## config.mk

```make
export PLATFORM = ihp-sg13g2
export DESIGN_NAME = ball_collision_detector_flat
export DESIGN_NICKNAME = d
export VERILOG_FILES = /design/src/rtl/ball_pkg.sv /design/src/rtl/ball_collision_detector_if.sv /design/src/rtl/ball_collision_detector_col_one_shot.sv /design/src/rtl/ball_collision_detector.sv /design/src/flat_wrapper.sv
export SDC_FILE = /design/constraint.sdc
export NUM_CORES = 1
export LEC_CHECK = 0
export ABC_AREA = 1
export BUFFER_PORTS_ARGS = -buffer_cell sg13g2_buf_2
export CAP_MARGIN = 20
export CORE_AREA = 20 20 83 86
export CTS_BUF_LIST = sg13g2_buf_4 sg13g2_buf_8
export DETAILED_ROUTE_END_ITERATION = 6
export DIE_AREA = 0 0 103 106
export PLACE_DENSITY = 0.75
export SLEW_MARGIN = 20
export SYNTH_ARGS = -nofsm -noshare
export SYNTH_HDL_FRONTEND = slang
export SYNTH_SLANG_ARGS = --single-unit
```

## constraint.sdc

```tcl
create_clock -name clk -period 1.19 [get_ports clk]
set_input_delay 0.1785 -clock clk [delete_from_list [all_inputs] [get_ports clk]]
set_output_delay 0.1785 -clock clk [all_outputs]
set_load 0.02 [all_outputs]
```

## src/rtl/ball_pkg.sv

```systemverilog
// ----------------------------------------------------------------------------
// ball_pkg
// Shared types and constants for the ball collision logic.
//   NUM_BALLS    : number of ball objects tracked per collision source
//   ball_idx_t   : index of each ball inside the per-ball slot vectors
//   col_arm_st_t : arming state of the collision detector
//   ropeEnabled  : rope collisions are live in both GRACE and ARMED
// ----------------------------------------------------------------------------
package ball_pkg;

   localparam int NUM_BALLS = 3;

   typedef enum logic [1:0] {
      HUGE = 2'd0,
      BIG1 = 2'd1,
      BIG2 = 2'd2
   } ball_idx_t;

   typedef enum logic [1:0] {
      IDLE  = 2'd0,
      GRACE = 2'd1,
      ARMED = 2'd2
   } col_arm_st_t;

   function automatic logic ropeEnabled(input col_arm_st_t st);
      return (st == GRACE) || (st == ARMED);
   endfunction

endpackage

```

## src/rtl/ball_collision_detector_if.sv

```systemverilog
// ----------------------------------------------------------------------------
// ball_collision_detector_if
// Bundles the per-pixel drawing requests, frame/unit controls and the
// collision pulses exchanged with the ball collision detector.
//   master : drives drawing requests / controls, receives collision pulses
//   slave  : the detector itself
// ----------------------------------------------------------------------------
interface ball_collision_detector_if;

   logic startOfFrame;
   logic unitActive;
   logic ropeDrawingRequest;
   logic playerDrawingRequest;
   logic hugeBallDrawingRequest;
   logic bigBall1DrawingRequest;
   logic bigBall2DrawingRequest;

   logic col_rope_hugeBall;
   logic col_rope_bigBall1;
   logic col_rope_bigBall2;
   logic col_player_hugeBall;
   logic col_player_bigBall1;
   logic col_player_bigBall2;
   logic armed;

   modport master (
      output startOfFrame, unitActive,
      output ropeDrawingRequest, playerDrawingRequest,
      output hugeBallDrawingRequest, bigBall1DrawingRequest, bigBall2DrawingRequest,
      input  col_rope_hugeBall, col_rope_bigBall1, col_rope_bigBall2,
      input  col_player_hugeBall, col_player_bigBall1, col_player_bigBall2,
      input  armed
   );

   modport slave (
      input  startOfFrame, unitActive,
      input  ropeDrawingRequest, playerDrawingRequest,
      input  hugeBallDrawingRequest, bigBall1DrawingRequest, bigBall2DrawingRequest,
      output col_rope_hugeBall, col_rope_bigBall1, col_rope_bigBall2,
      output col_player_hugeBall, col_player_bigBall1, col_player_bigBall2,
      output armed
   );

endinterface

```

## src/rtl/ball_collision_detector_col_one_shot.sv

```systemverilog
// ----------------------------------------------------------------------------
// col_one_shot
// One (object, ball) collision slot: emits a single registered pulse for the
// first enabled hit of a frame and then stays silent until cleared.
//   clk    : pixel clock
//   resetN : asynchronous active-low reset
//   clear  : start a new frame (forget that the slot already fired)
//   enable : slot allowed to fire
//   hit    : combinational overlap for the current pixel
//   pulse  : registered one-cycle collision pulse
// ----------------------------------------------------------------------------
module col_one_shot (
   input  logic clk,
   input  logic resetN,
   input  logic clear,
   input  logic enable,
   input  logic hit,
   output logic pulse
);

   logic firedReg, firedNext;
   logic pulseReg, pulseNext;
   logic liveHit;

   always_comb begin
      liveHit   = hit && enable;
      // A hit coinciding with clear belongs to the new frame, so it fires
      // regardless of the old fired flag.
      pulseNext = liveHit && (clear || !firedReg);
      firedNext = clear ? liveHit : (firedReg || liveHit);
   end

   always_ff @(posedge clk or negedge resetN) begin
      if (!resetN) begin
         firedReg <= 1'b0;
         pulseReg <= 1'b0;
      end else begin
         firedReg <= firedNext;
         pulseReg <= pulseNext;
      end
   end

   assign pulse = pulseReg;

endmodule

```

## src/rtl/ball_collision_detector.sv

```systemverilog
// ----------------------------------------------------------------------------
// ball_collision_detector
// Produces at most one collision pulse per (rope|player, ball) pair per frame
// from the per-pixel drawing requests. An arming FSM keeps player hits
// suppressed for GRACE_FRAMES frames after the unit becomes active; rope hits
// are already live during that grace period.
//   clk    : pixel clock
//   resetN : asynchronous active-low reset
//   bus    : drawing requests, startOfFrame, unitActive in; col_* pulses and
//            armed out (all outputs registered)
// Parameters: GRACE_FRAMES (0..255), CNT_W (grace counter width)
// ----------------------------------------------------------------------------
module ball_collision_detector
   import ball_pkg::*;
#(
   parameter int GRACE_FRAMES = 60,
   parameter int CNT_W        = 8
) (
   input  logic                      clk,
   input  logic                      resetN,
   ball_collision_detector_if.slave  bus
);

   localparam logic [CNT_W-1:0] GRACE_LOAD = CNT_W'(GRACE_FRAMES);

   col_arm_st_t            stateReg;
   logic [CNT_W-1:0]       graceCntReg;
   logic                   armedReg;

   logic [NUM_BALLS-1:0]   ballReq;
   logic [NUM_BALLS-1:0]   ropePulse;
   logic [NUM_BALLS-1:0]   playerPulse;
   logic                   clearFlags;
   logic                   ropeEn;
   logic                   playerEn;

   assign ballReq[HUGE] = bus.hugeBallDrawingRequest;
   assign ballReq[BIG1] = bus.bigBall1DrawingRequest;
   assign ballReq[BIG2] = bus.bigBall2DrawingRequest;

   // unitActive is folded in combinationally so that the cycle it drops
   // already issues no pulse and wipes the frame flags.
   assign clearFlags = bus.startOfFrame || !bus.unitActive || (stateReg == IDLE);
   assign ropeEn     = bus.unitActive && ropeEnabled(stateReg);
   assign playerEn   = bus.unitActive && (stateReg == ARMED);

   generate
      for (genvar gi = 0; gi < NUM_BALLS; gi++) begin : gSlot
         col_one_shot uRope (
            .clk    (clk),
            .resetN (resetN),
            .clear  (clearFlags),
            .enable (ropeEn),
            .hit    (bus.ropeDrawingRequest && ballReq[gi]),
            .pulse  (ropePulse[gi])
         );

         col_one_shot uPlayer (
            .clk    (clk),
            .resetN (resetN),
            .clear  (clearFlags),
            .enable (playerEn),
            .hit    (bus.playerDrawingRequest && ballReq[gi]),
            .pulse  (playerPulse[gi])
         );
      end
   endgenerate

   // Arming FSM. The counter only decrements while non-zero, so it saturates
   // at 0; reaching 0 moves to ARMED on the following edge.
   always_ff @(posedge clk or negedge resetN) begin
      if (!resetN) begin
         stateReg    <= IDLE;
         graceCntReg <= '0;
         armedReg    <= 1'b0;
      end else begin
         case (stateReg)
            IDLE: begin
               armedReg <= 1'b0;
               if (bus.unitActive) begin
                  stateReg    <= GRACE;
                  graceCntReg <= GRACE_LOAD;
               end else begin
                  graceCntReg <= '0;
               end
            end
            GRACE: begin
               if (!bus.unitActive) begin
                  stateReg    <= IDLE;
                  graceCntReg <= '0;
                  armedReg    <= 1'b0;
               end else if (graceCntReg == '0) begin
                  stateReg <= ARMED;
                  armedReg <= 1'b1;
               end else if (bus.startOfFrame) begin
                  graceCntReg <= graceCntReg - 1'b1;
               end
            end
            ARMED: begin
               if (!bus.unitActive) begin
                  stateReg    <= IDLE;
                  graceCntReg <= '0;
                  armedReg    <= 1'b0;
               end
            end
            default: begin
               stateReg    <= IDLE;
               graceCntReg <= '0;
               armedReg    <= 1'b0;
            end
         endcase
      end
   end

   assign bus.col_rope_hugeBall   = ropePulse[HUGE];
   assign bus.col_rope_bigBall1   = ropePulse[BIG1];
   assign bus.col_rope_bigBall2   = ropePulse[BIG2];
   assign bus.col_player_hugeBall = playerPulse[HUGE];
   assign bus.col_player_bigBall1 = playerPulse[BIG1];
   assign bus.col_player_bigBall2 = playerPulse[BIG2];
   assign bus.armed               = armedReg;

endmodule

```

## src/flat_wrapper.sv

```systemverilog
// flat-port wrapper written by rule: the top's interface ports become plain ports
module ball_collision_detector_flat import ball_pkg::*;
#(
   parameter int GRACE_FRAMES = 60,
   parameter int CNT_W        = 8
)
  (clk, resetN, bus_startOfFrame, bus_unitActive, bus_ropeDrawingRequest, bus_playerDrawingRequest, bus_hugeBallDrawingRequest, bus_bigBall1DrawingRequest, bus_bigBall2DrawingRequest, bus_col_rope_hugeBall, bus_col_rope_bigBall1, bus_col_rope_bigBall2, bus_col_player_hugeBall, bus_col_player_bigBall1, bus_col_player_bigBall2, bus_armed);
  ball_collision_detector_if bus_i ();
  input  logic clk;
  input  logic resetN;
  input wire logic [$bits(bus_i.startOfFrame)-1:0] bus_startOfFrame;
  input wire logic [$bits(bus_i.unitActive)-1:0] bus_unitActive;
  input wire logic [$bits(bus_i.ropeDrawingRequest)-1:0] bus_ropeDrawingRequest;
  input wire logic [$bits(bus_i.playerDrawingRequest)-1:0] bus_playerDrawingRequest;
  input wire logic [$bits(bus_i.hugeBallDrawingRequest)-1:0] bus_hugeBallDrawingRequest;
  input wire logic [$bits(bus_i.bigBall1DrawingRequest)-1:0] bus_bigBall1DrawingRequest;
  input wire logic [$bits(bus_i.bigBall2DrawingRequest)-1:0] bus_bigBall2DrawingRequest;
  output wire logic [$bits(bus_i.col_rope_hugeBall)-1:0] bus_col_rope_hugeBall;
  output wire logic [$bits(bus_i.col_rope_bigBall1)-1:0] bus_col_rope_bigBall1;
  output wire logic [$bits(bus_i.col_rope_bigBall2)-1:0] bus_col_rope_bigBall2;
  output wire logic [$bits(bus_i.col_player_hugeBall)-1:0] bus_col_player_hugeBall;
  output wire logic [$bits(bus_i.col_player_bigBall1)-1:0] bus_col_player_bigBall1;
  output wire logic [$bits(bus_i.col_player_bigBall2)-1:0] bus_col_player_bigBall2;
  output wire logic [$bits(bus_i.armed)-1:0] bus_armed;
  assign bus_i.startOfFrame = bus_startOfFrame;
  assign bus_i.unitActive = bus_unitActive;
  assign bus_i.ropeDrawingRequest = bus_ropeDrawingRequest;
  assign bus_i.playerDrawingRequest = bus_playerDrawingRequest;
  assign bus_i.hugeBallDrawingRequest = bus_hugeBallDrawingRequest;
  assign bus_i.bigBall1DrawingRequest = bus_bigBall1DrawingRequest;
  assign bus_i.bigBall2DrawingRequest = bus_bigBall2DrawingRequest;
  assign bus_col_rope_hugeBall = bus_i.col_rope_hugeBall;
  assign bus_col_rope_bigBall1 = bus_i.col_rope_bigBall1;
  assign bus_col_rope_bigBall2 = bus_i.col_rope_bigBall2;
  assign bus_col_player_hugeBall = bus_i.col_player_hugeBall;
  assign bus_col_player_bigBall1 = bus_i.col_player_bigBall1;
  assign bus_col_player_bigBall2 = bus_i.col_player_bigBall2;
  assign bus_armed = bus_i.armed;
  ball_collision_detector #(.GRACE_FRAMES(GRACE_FRAMES), .CNT_W(CNT_W)) u_core (.clk(clk), .resetN(resetN), .bus(bus_i));
endmodule
```

; ---- After elaboration in Yosys (flattened, before gate mapping)
; Cells that the tools add are included.
[totals]
ff_bits = 23
latch_bits = 0
ram_bits = 0
romBits = 0
input_bits = 9
out_inout_bits = 7
wordCells = 91
mem_count = 0
[classes]
add_sub_neg = 1
n_mul = 0
n_div = 0
magnitude_cmp = 0
n_eq_ne = 7
n_shift = 0
muxes = 21
n_bitwise = 0
n_reduce_logical = 47
[op_table]
columns = op, count
row1 = $mux 8, 4
row2 = $pmux 8 s3, 1
row3 = $logic_and 1x1->1, 20
row4 = $logic_or 1x1->1, 15
row5 = $mux 1, 9
row6 = $ne 3x3->1 const B, 3
row7 = $logic_not 8->1, 1
row8 = $mux 2, 4
row9 = $sub 8x1->8 const B, 1
row10 = $logic_not 1->1, 7
row11 = $mux 6, 1
row12 = $pmux 2 s3, 1
row13 = $reduce_and 3->1, 2
row14 = $ne 2x2->1 const B, 2
row15 = $eq 2x1->1 const B, 1
row16 = $eq 2x2->1 const B, 1
row17 = $logic_not 2->1, 1
row18 = $pmux 1 s2, 1
row19 = $reduce_and 2->1, 1

; ---- Depth between registers and ports, before layout
; Gate-level depths: netlist of the first run.
[logic_depth]
word_depth = 6
ltp_mapped = 9
ltp_nobuf = 8

; ---- Cells and area by module
; Synthesis of the first run repeated with hierarchy kept, for this count alone.
[unflattened]
cells_unflattened = 152
hier_area_um2 = 2171.8
[by_module_without_submodules]
columns = mod, instances, cells_each, area_per_inst_um2
row1 = ball_collision_detector, 1, 98, 1224.7
row2 = col_one_shot, 6, 9, 157.9

; ---- Worst setup path before layout of the first run
; No wires, ideal clock.
[synth_path]
kind = register to register
startpoint = register u_core.graceCntReg[0]
endpoint = register u_core.graceCntReg[7]
setup_ns = 0.119
arrival_ns = 1.003
required_ns = 1.071
path_slack_ns = 0.067
path_stages_with_launch = 9
path_buffers = 0
period_less_slack_ns = 1.123
cell_sequence = dfrbpq_1 nor2_2 nand3_1 nor3_2 nand3_1 nand2_2 nand2_2 nand2_1 nand2_1
[synth_between]
elab_chain_cells = 5
elab_cells_between_ends = 8
cone_classes = add/sub (1) / eq/ne (1) / mux (4) / reduce/logical (2)
[synth_rtl]
columns = item, line_no
row1 = from (decl), ball_collision_detector.sv:27  ; logic [CNT_W-1:0] graceCntReg;
row2 = from (signal assigned), ball_collision_detector.sv:96  ; graceCntReg <= graceCntReg - 1'b1;
row3 = $sub 8x1->8, ball_collision_detector.sv:96
row4 = $mux 8, ball_collision_detector.sv:95  ; end else if (bus.startOfFrame) begin
row5 = $mux 8, ball_collision_detector.sv:92  ; end else if (graceCntReg == '0) begin
row6 = $mux 8, ball_collision_detector.sv:88  ; if (!bus.unitActive) begin
row7 = $pmux 8 s3, ball_collision_detector.sv:77  ; case (stateReg)
; Parallel ways exist; a longest one is shown, timed or not. The select of a mux whose other input is x is not followed.
; A chain may end at the register's enable or synchronous reset.

; ---- Worst setup path in the final report of the first run
[layout_path]
startpoint = register u_core.stateReg[1]
endpoint = register u_core.graceCntReg[1]
[layout_between]
elab_chain_cells = 3
elab_cells_between_ends = 8
cone_classes = eq/ne (5) / mux (1) / reduce/logical (2)
[layout_rtl]
columns = item, line_no
row1 = from (decl), ball_collision_detector.sv:26  ; col_arm_st_t stateReg;
row2 = from (signal assigned), ball_collision_detector.sv:73  ; stateReg <= IDLE;
row3 = from (signal assigned), ball_collision_detector.sv:81  ; stateReg <= GRACE;
row4 = from (signal assigned), ball_collision_detector.sv:89  ; stateReg <= IDLE;
row5 = $eq 2x1->1 or $eq 2x2->1 (tied branches), ball_collision_detector.sv:77
row6 = $ne 3x3->1 (no line) or $ne 2x2->1 (tied branches), -
row7 = $reduce_and 3->1 (no line), -
; Parallel ways exist; a longest one is shown, timed or not.

==> results.txt, run 1 <==
Core box area = 3770 sq um
Most common cell on crit path = inv_1
Place WS = 6.04 ps
Worst-Skew Late Latency = 190 ps
Slew HR = 0.907
Hold slack = 179 ps
Ant. Diodes = 0
Mapped Nets = 125
Fin Clk Skew = 5.91 ps
Crit path cell chain = inv_1 > nor3_1 > nor2_1 > inv_1 > buf_1 > nand3_1 > nand2_1
Metal2 Track Usage GR = 0.126
WS Path Type = reg -> reg
Final Hold Fails = 0
Clock tree sinks = 23
Synth area leader = dfrbpq_1
Post-synthesis cell area = 1910 sq um
Most frequent cell after synthesis = dfrbpq_1
Die X = 103 microns
Clock Tree Root = buf_4
CTS clk-pin slew, worst paths = 50 ps
Input/output buffers = 15
Initial antenna violation count = 0
Routed Antenna Nets = 0
Post-layout min period = 1130 ps
Post-synthesis sequential area ratio = 0.590
Critical Path Fanout Max = 8
Worst-margin pin slew = 234 ps
Area delta synth->final = 17.9%
First-pass GRT wire length = 5520 microns
Fmax = 883 MHz
Setup WS post-layout = 57.1 ps
Status = finished, final reports clean
Top_reg_cell synth = dfrbpq_1
Metal3 usage = 0.0668
Post-synth top area share = 0.590
Number of I/O pins = 16
Slowest stage cell, crit path = nor3_1
Flops & latches, synth = 23
Post-layout instance count excluding filler cells = 152
Slew Viols, Final = 0
Starting Density = 0.506
Synthesis Warnings = 1
All-Layer GR Usage = 0.0463
Data arrival, critical path = 1210 ps
Hold Path Class = in -> reg
Die H = 106 microns
Site Rows = 16
Mean Syn Cell Area = 16.5 sq um
Drt initial violations = 70
Max cap viols = 0
Max-fanout violation count = 0
Total wire length after detailed routing = 3380 microns
Die footprint = 10900 sq um
CP Launch Type = flip-flop
Vias in the first global route = 912
DRT Pass-1 Iters = 4
CTS HTree Levels = 2
Via density = 6.18
Peak supply drop = 8.20 mV
Setup-failing EPs final = 0
Hold path startpoint = bus_bigBall1DrawingRequest
Largest net degree at the start of global routing = 9
CP Capture Type = flip-flop
Crit path largest cell delay = 210 ps
Post-synth top cells = dfrbpq_1 (23), nand2_1 (19), nand3_1 (17)
Fin util = 0.597
CTS Buf Count = 5
Net count reported at finish = 162
Drt wl/cell = 22.2 microns
Placed insts = 139
Total gr overflow = 0
Power per Cell Area = 989 nW/um^2
DR vias = 939
CTS max path bufs = 2
Netlist cell types = 17
RSZ-0062 raised after global routing = true
Crit path launch = u_core.stateReg[1]$_DFFE_PN0P_
Synth Instances = 116
Crit Reg-Reg Startpoint = u_core.stateReg[1]$_DFFE_PN0P_
CTS tree = done
DRC = 0
Ranking of synthesized cells by area = dfrbpq_1 (59%), nand3_1 (8.1%), nand2_1 (7.2%)
Grt Metal4 use = 0.00184
Share of cells above drive strength 1 = 0.178
GRT Max-Usage Layer = Metal2
Routability cong. = 0.484
Detailed placement HPWL = 2510 microns
CP Data Required Time = 1270 ps
Final worst-path cycle share = 0.952
Static Leak = 105 nW
Tap Count = 0
## worst paths after layout
check | to | slack (ps) | cells after the start
min in group asynchronous | u_core.gSlot[2].uPlayer.firedReg$_DFF_PN0_ | 230 | 1
max in group asynchronous | u_core.graceCntReg[4]$_DFFE_PN0P_ | 650 | 2
hold reg to reg | u_core.gSlot[0].uPlayer.pulse$_DFF_PN0_ | 270 | 1
setup reg to reg | u_core.graceCntReg[1]$_DFFE_PN0P_ | 60 | 7
setup / recovery | u_core.graceCntReg[1]$_DFFE_PN0P_ | 60 | 7
hold / removal | u_core.gSlot[1].uPlayer.pulse$_DFF_PN0_ | 180 | 3
## cell usage in the layout, fill, tap and decap left out
cell type,synthesis,routed
dfrbpq_1,23,21
nand2_1,19,19
inv_1,16,17
nand3_1,17,17
buf_1,2,16
buf_2,0,15
o21ai_1,12,12
a21oi_1,8,8
buf_4,0,5
nor2_1,4,4
xnor2_1,4,4
nor3_1,2,2
nor2b_1,2,2
nand2_2,2,2
dfrbpq_2,0,2
nor2_2,1,1
nor3_2,1,1
xor2_1,1,1
a21o_1,1,1
nand2b_1,1,1
buf_8,0,1
## cell families (layout without fill, tap and decap cells)
group                     Yosys count  in the layout  synth area share
and+or+nand+nor                    49             49             0.217
DFF                                23             23             0.590
AOI/OAI and AO/OA                  21             21             0.102
buffers and inverters              18             54            0.0532
xor gates and xnor gates            5              5            0.0380
## worst max-delay path: cells and delay by family (launching register included)
family | cells | cell delay, ps
flops | 1 | 190
buf+inv | 3 | 380
simple gates | 4 | 440
## registers in the layout (all words and copies together), names as in the netlist
register,cells
u_core.gSlot.uPlayer.pulse,3
u_core.gSlot.uPlayer.firedReg,3
u_core.stateReg,2
u_core.gSlot.uRope.firedReg,3
u_core.graceCntReg,8
u_core.bus.armed,1
u_core.gSlot.uRope.pulse,3
## metal layers
| layer | vias to the layer above | routed length, microns |
|---|---|---|
| Metal3 | 40 | 1370 |
| Metal4 | 0 | 215 |
| Metal2 | 425 | 1790 |
| Metal1 | 474 | - |
| Metal5 | - | 0 |
## final cells by class
class	instances	area [sq um]
multi-input cells	75	682
fillers	205	1520
repair buffers	32	276
clock inverters	1	5.44
flip-flops and latches	23	1130
clock buffers	5	72.6
inverters	16	87.1
## what timing repair did
item	in CTS	in global routing
cloned	0	0
hold endpoints to repair	0	0
hold buffers	0	0
gates resized for setup	0	4
pin swaps	2	5
endpoints found under the setup margin	4	10
setup buffers	1	6
## per-stage QoR
| stage | power, W | setup TNS, ps | instance area [sq um] |
|---|---|---|---|
| 2_1_floorplan | 0.00168 | 0 | 1910 |
| 3_3_place_gp | 0.00181 | 0 | 2100 |
| 3_5_place_dp | 0.00184 | 0 | 2100 |
| 4_1_cts | 0.00217 | 0 | 2190 |
| 5_1_grt | 0.00235 | -192 | 2250 |
| 6_report | 0.00223 | 0 | 2250 |
## power by group
| part | total, W | internal (W) | switching [W] |
|---|---|---|---|
| sequential | 0.00132 | 0.00125 | 0.0000688 |
| clock | 0.000316 | 0.000157 | 0.000159 |
| combinational | 0.000590 | 0.000237 | 0.000353 |
| total | 0.00223 | 0.00165 | 0.000580 |
(Power assumes the default switching activity.)
==> inputs of run 2 (changes only) <==
==> constraint.sdc (replaced) <==
create_clock -name clk -period 1.19 [get_ports clk]
set_input_delay 0.0595 -clock clk [delete_from_list [all_inputs] [get_ports clk]]
set_output_delay 0.0595 -clock clk [all_outputs]
set_load 0.02 [all_outputs]
==> run 2 against run 1 <==
Die area did not move; critical endpoint is now u_core.graceCntReg[3]$_DFFE_PN0P_; register-to-register slack improved by 30 ps; critical path type unchanged; sequential share of layout area is 0.33 points higher; worst hold slack worse by 120 ps; clock skew decreased by 1.5 ps.
==> results.txt, run 2 (synthesized netlist as in run 1, its figures left out) <==
Status = finished, final reports clean
CP Launch Type = flip-flop
Site Rows = 16 (unchanged)
WS Path Type = reg -> reg
Slew HR = 0.910 (+0.00309)
Initial antenna violation count = 0 (unchanged)
Worst-Skew Late Latency = 190 ps (about the same)
Total gr overflow = 0 (unchanged)
Clock Tree Root = buf_4
CTS clk-pin slew, worst paths = 40 ps (about the same)
Share of cells above drive strength 1 = 0.178 (unchanged)
Hold slack = 55.0 ps (-124 ps)
Setup TNS = 0 ps (unchanged)
Total wire length after detailed routing = 3210 microns (-4.9%)
Net count reported at finish = 162 (unchanged)
Ant. Diodes = 0 (unchanged)
Drt initial violations = 80 (+14%)
Fmax = 905 MHz (+2.5%)
Input/output buffers = 15 (unchanged)
DRT Pass-1 Iters = 4 (unchanged)
Die X = 103 microns (unchanged)
CTS tree = done
Power per Cell Area = 981 nW/um^2 (-0.83%)
Static Leak = 103 nW (-2.4%)
Number of I/O pins = 16 (unchanged)
Most flops, register = u_core.graceCntReg
Most common cell after layout, fill and taps aside = dfrbpq_1
DP Area = 2110 sq um (+0.34%)
CTS Buf Count = 5 (unchanged)
Tap Count = 0 (unchanged)
First-pass GRT wire length = 5250 microns (-4.8%)
Final worst-path cycle share = 0.929 (-0.0230)
Critical Path Fanout Max = 8 (unchanged)
Data arrival, critical path = 1180 ps (-30 ps)
Routed Antenna Nets = 0 (unchanged)
Post-layout min period = 1110 ps (-27.3 ps)
CP Data Required Time = 1260 ps (about the same)
CTS HTree Levels = 2 (unchanged)
DR vias = 890 (-5.2%)
Hold Path Class = in -> reg
CTS max path bufs = 2 (unchanged)
Final Power = 0.00220 W (-1.5%)
Area delta synth->final = 17.2%
Max cap viols = 0 (unchanged)
Via density = 5.86 (-5.2%)
Detailed placement HPWL = 2450 microns (-2.4%)
DRC = 0 (unchanged)
Die footprint = 10900 sq um (unchanged)
All-Layer GR Usage = 0.0441 (-0.00222)
Finished Cell Area = 2240 sq um (-0.64%)
Max-fanout violation count = 0 (unchanged)
Fin Clk Skew = 4.46 ps (-1.45 ps)
Die H = 106 microns (unchanged)
Largest net degree at the start of global routing = 9 (unchanged)
Routability cong. = 0.483 (-0.17%)
Vias in the first global route = 916 (+0.44%)
Max reg flops = 8 (unchanged)
Setup-failing EPs final = 0 (unchanged)
Placed insts = 140 (+0.72%)
Final Hold Fails = 0 (unchanged)
Slew Viols, Final = 0 (unchanged)
Commonest non-fill, non-tap cells in the layout = dfrbpq_1 (21), nand2_1 (19), inv_1 (17), nand3_1 (17)
Core box area = 3770 sq um (unchanged)
CP Capture Type = flip-flop
Drt wl/cell = 21.1 microns (-4.9%)
Clock tree sinks = 23 (unchanged)
Post-layout instance count excluding filler cells = 152 (unchanged)
Starting Density = 0.506 (unchanged)
Worst-margin pin slew = 226 ps (-7.73 ps)
Peak supply drop = 4.41 mV (-46%)
[run 2: cell type report]
type	count	area [sq um]
clock buffer	5	72.6
clock inverter	1	5.44
fill	214	1530
inverter	16	87.1
multi-input combinational	75	682
sequential	23	1130
timing repair buffer	32	261
[run 2: report_power, final]
| group | total [W] | switching (W) | internal [W] |
|---|---|---|---|
| combinational | 0.000554 | 0.000329 | 0.000225 |
| sequential | 0.00132 | 0.0000714 | 0.00125 |
| clock | 0.000317 | 0.000159 | 0.000157 |
| total | 0.00220 | 0.000560 | 0.00164 |
[run 2: metrics by stage]
step / util / worst slack, ps
3_3_place_gp: 0.560 / 117
6_report: 0.593 / 84.4
2_1_floorplan: - / 67.4
5_1_grt: 0.593 / -7.79
4_1_cts: 0.582 / 18.8
3_5_place_dp: 0.560 / 12.8
[run 2: timing repair]
action	in CTS	in global routing
setup buffers	1	5
gates resized for setup	0	3
setup endpoints to repair	3	9
hold buffers	0	0
pin swaps	2	5
[run 2: path summary, 6_finish.rpt]
check	endpoint	slack, ps	cells past startpoint	from
setup / recovery	u_core.graceCntReg[3]$_DFFE_PN0P_	80	8	u_core.graceCntReg[0]$_DFFE_PN0P_
hold / removal	u_core.gSlot[1].uPlayer.pulse$_DFF_PN0_	50	3	bus_bigBall1DrawingRequest
setup reg to reg	u_core.graceCntReg[3]$_DFFE_PN0P_	80	8	u_core.graceCntReg[0]$_DFFE_PN0P_
hold reg to reg	u_core.gSlot[1].uPlayer.pulse$_DFF_PN0_	270	1	u_core.gSlot[1].uPlayer.firedReg$_DFF_PN0_
max in group asynchronous	u_core.graceCntReg[6]$_DFFE_PN0P_	800	2	resetN
min in group asynchronous	u_core.gSlot[1].uPlayer.firedReg$_DFF_PN0_	90	1	resetN
[run 2: layer usage]
layer | up-vias | wire length, microns | GRT usage
Metal1 | 467 | - | -
Metal2 | 391 | 1760 | 0.118
Metal3 | 32 | 1320 | 0.0662
Metal4 | 0 | 130 | 0
Metal5 | - | 0 | 0
[run 2: critical path, stage by stage, from the launching register on]
cell and delay [ps]:
dfrbpq_2 210, nor2_2 70, nand3_1 140, nor3_2 100, nand3_1 130, nand2_2 110
nand2_2 110, nand2_1 70, nand2_1 50
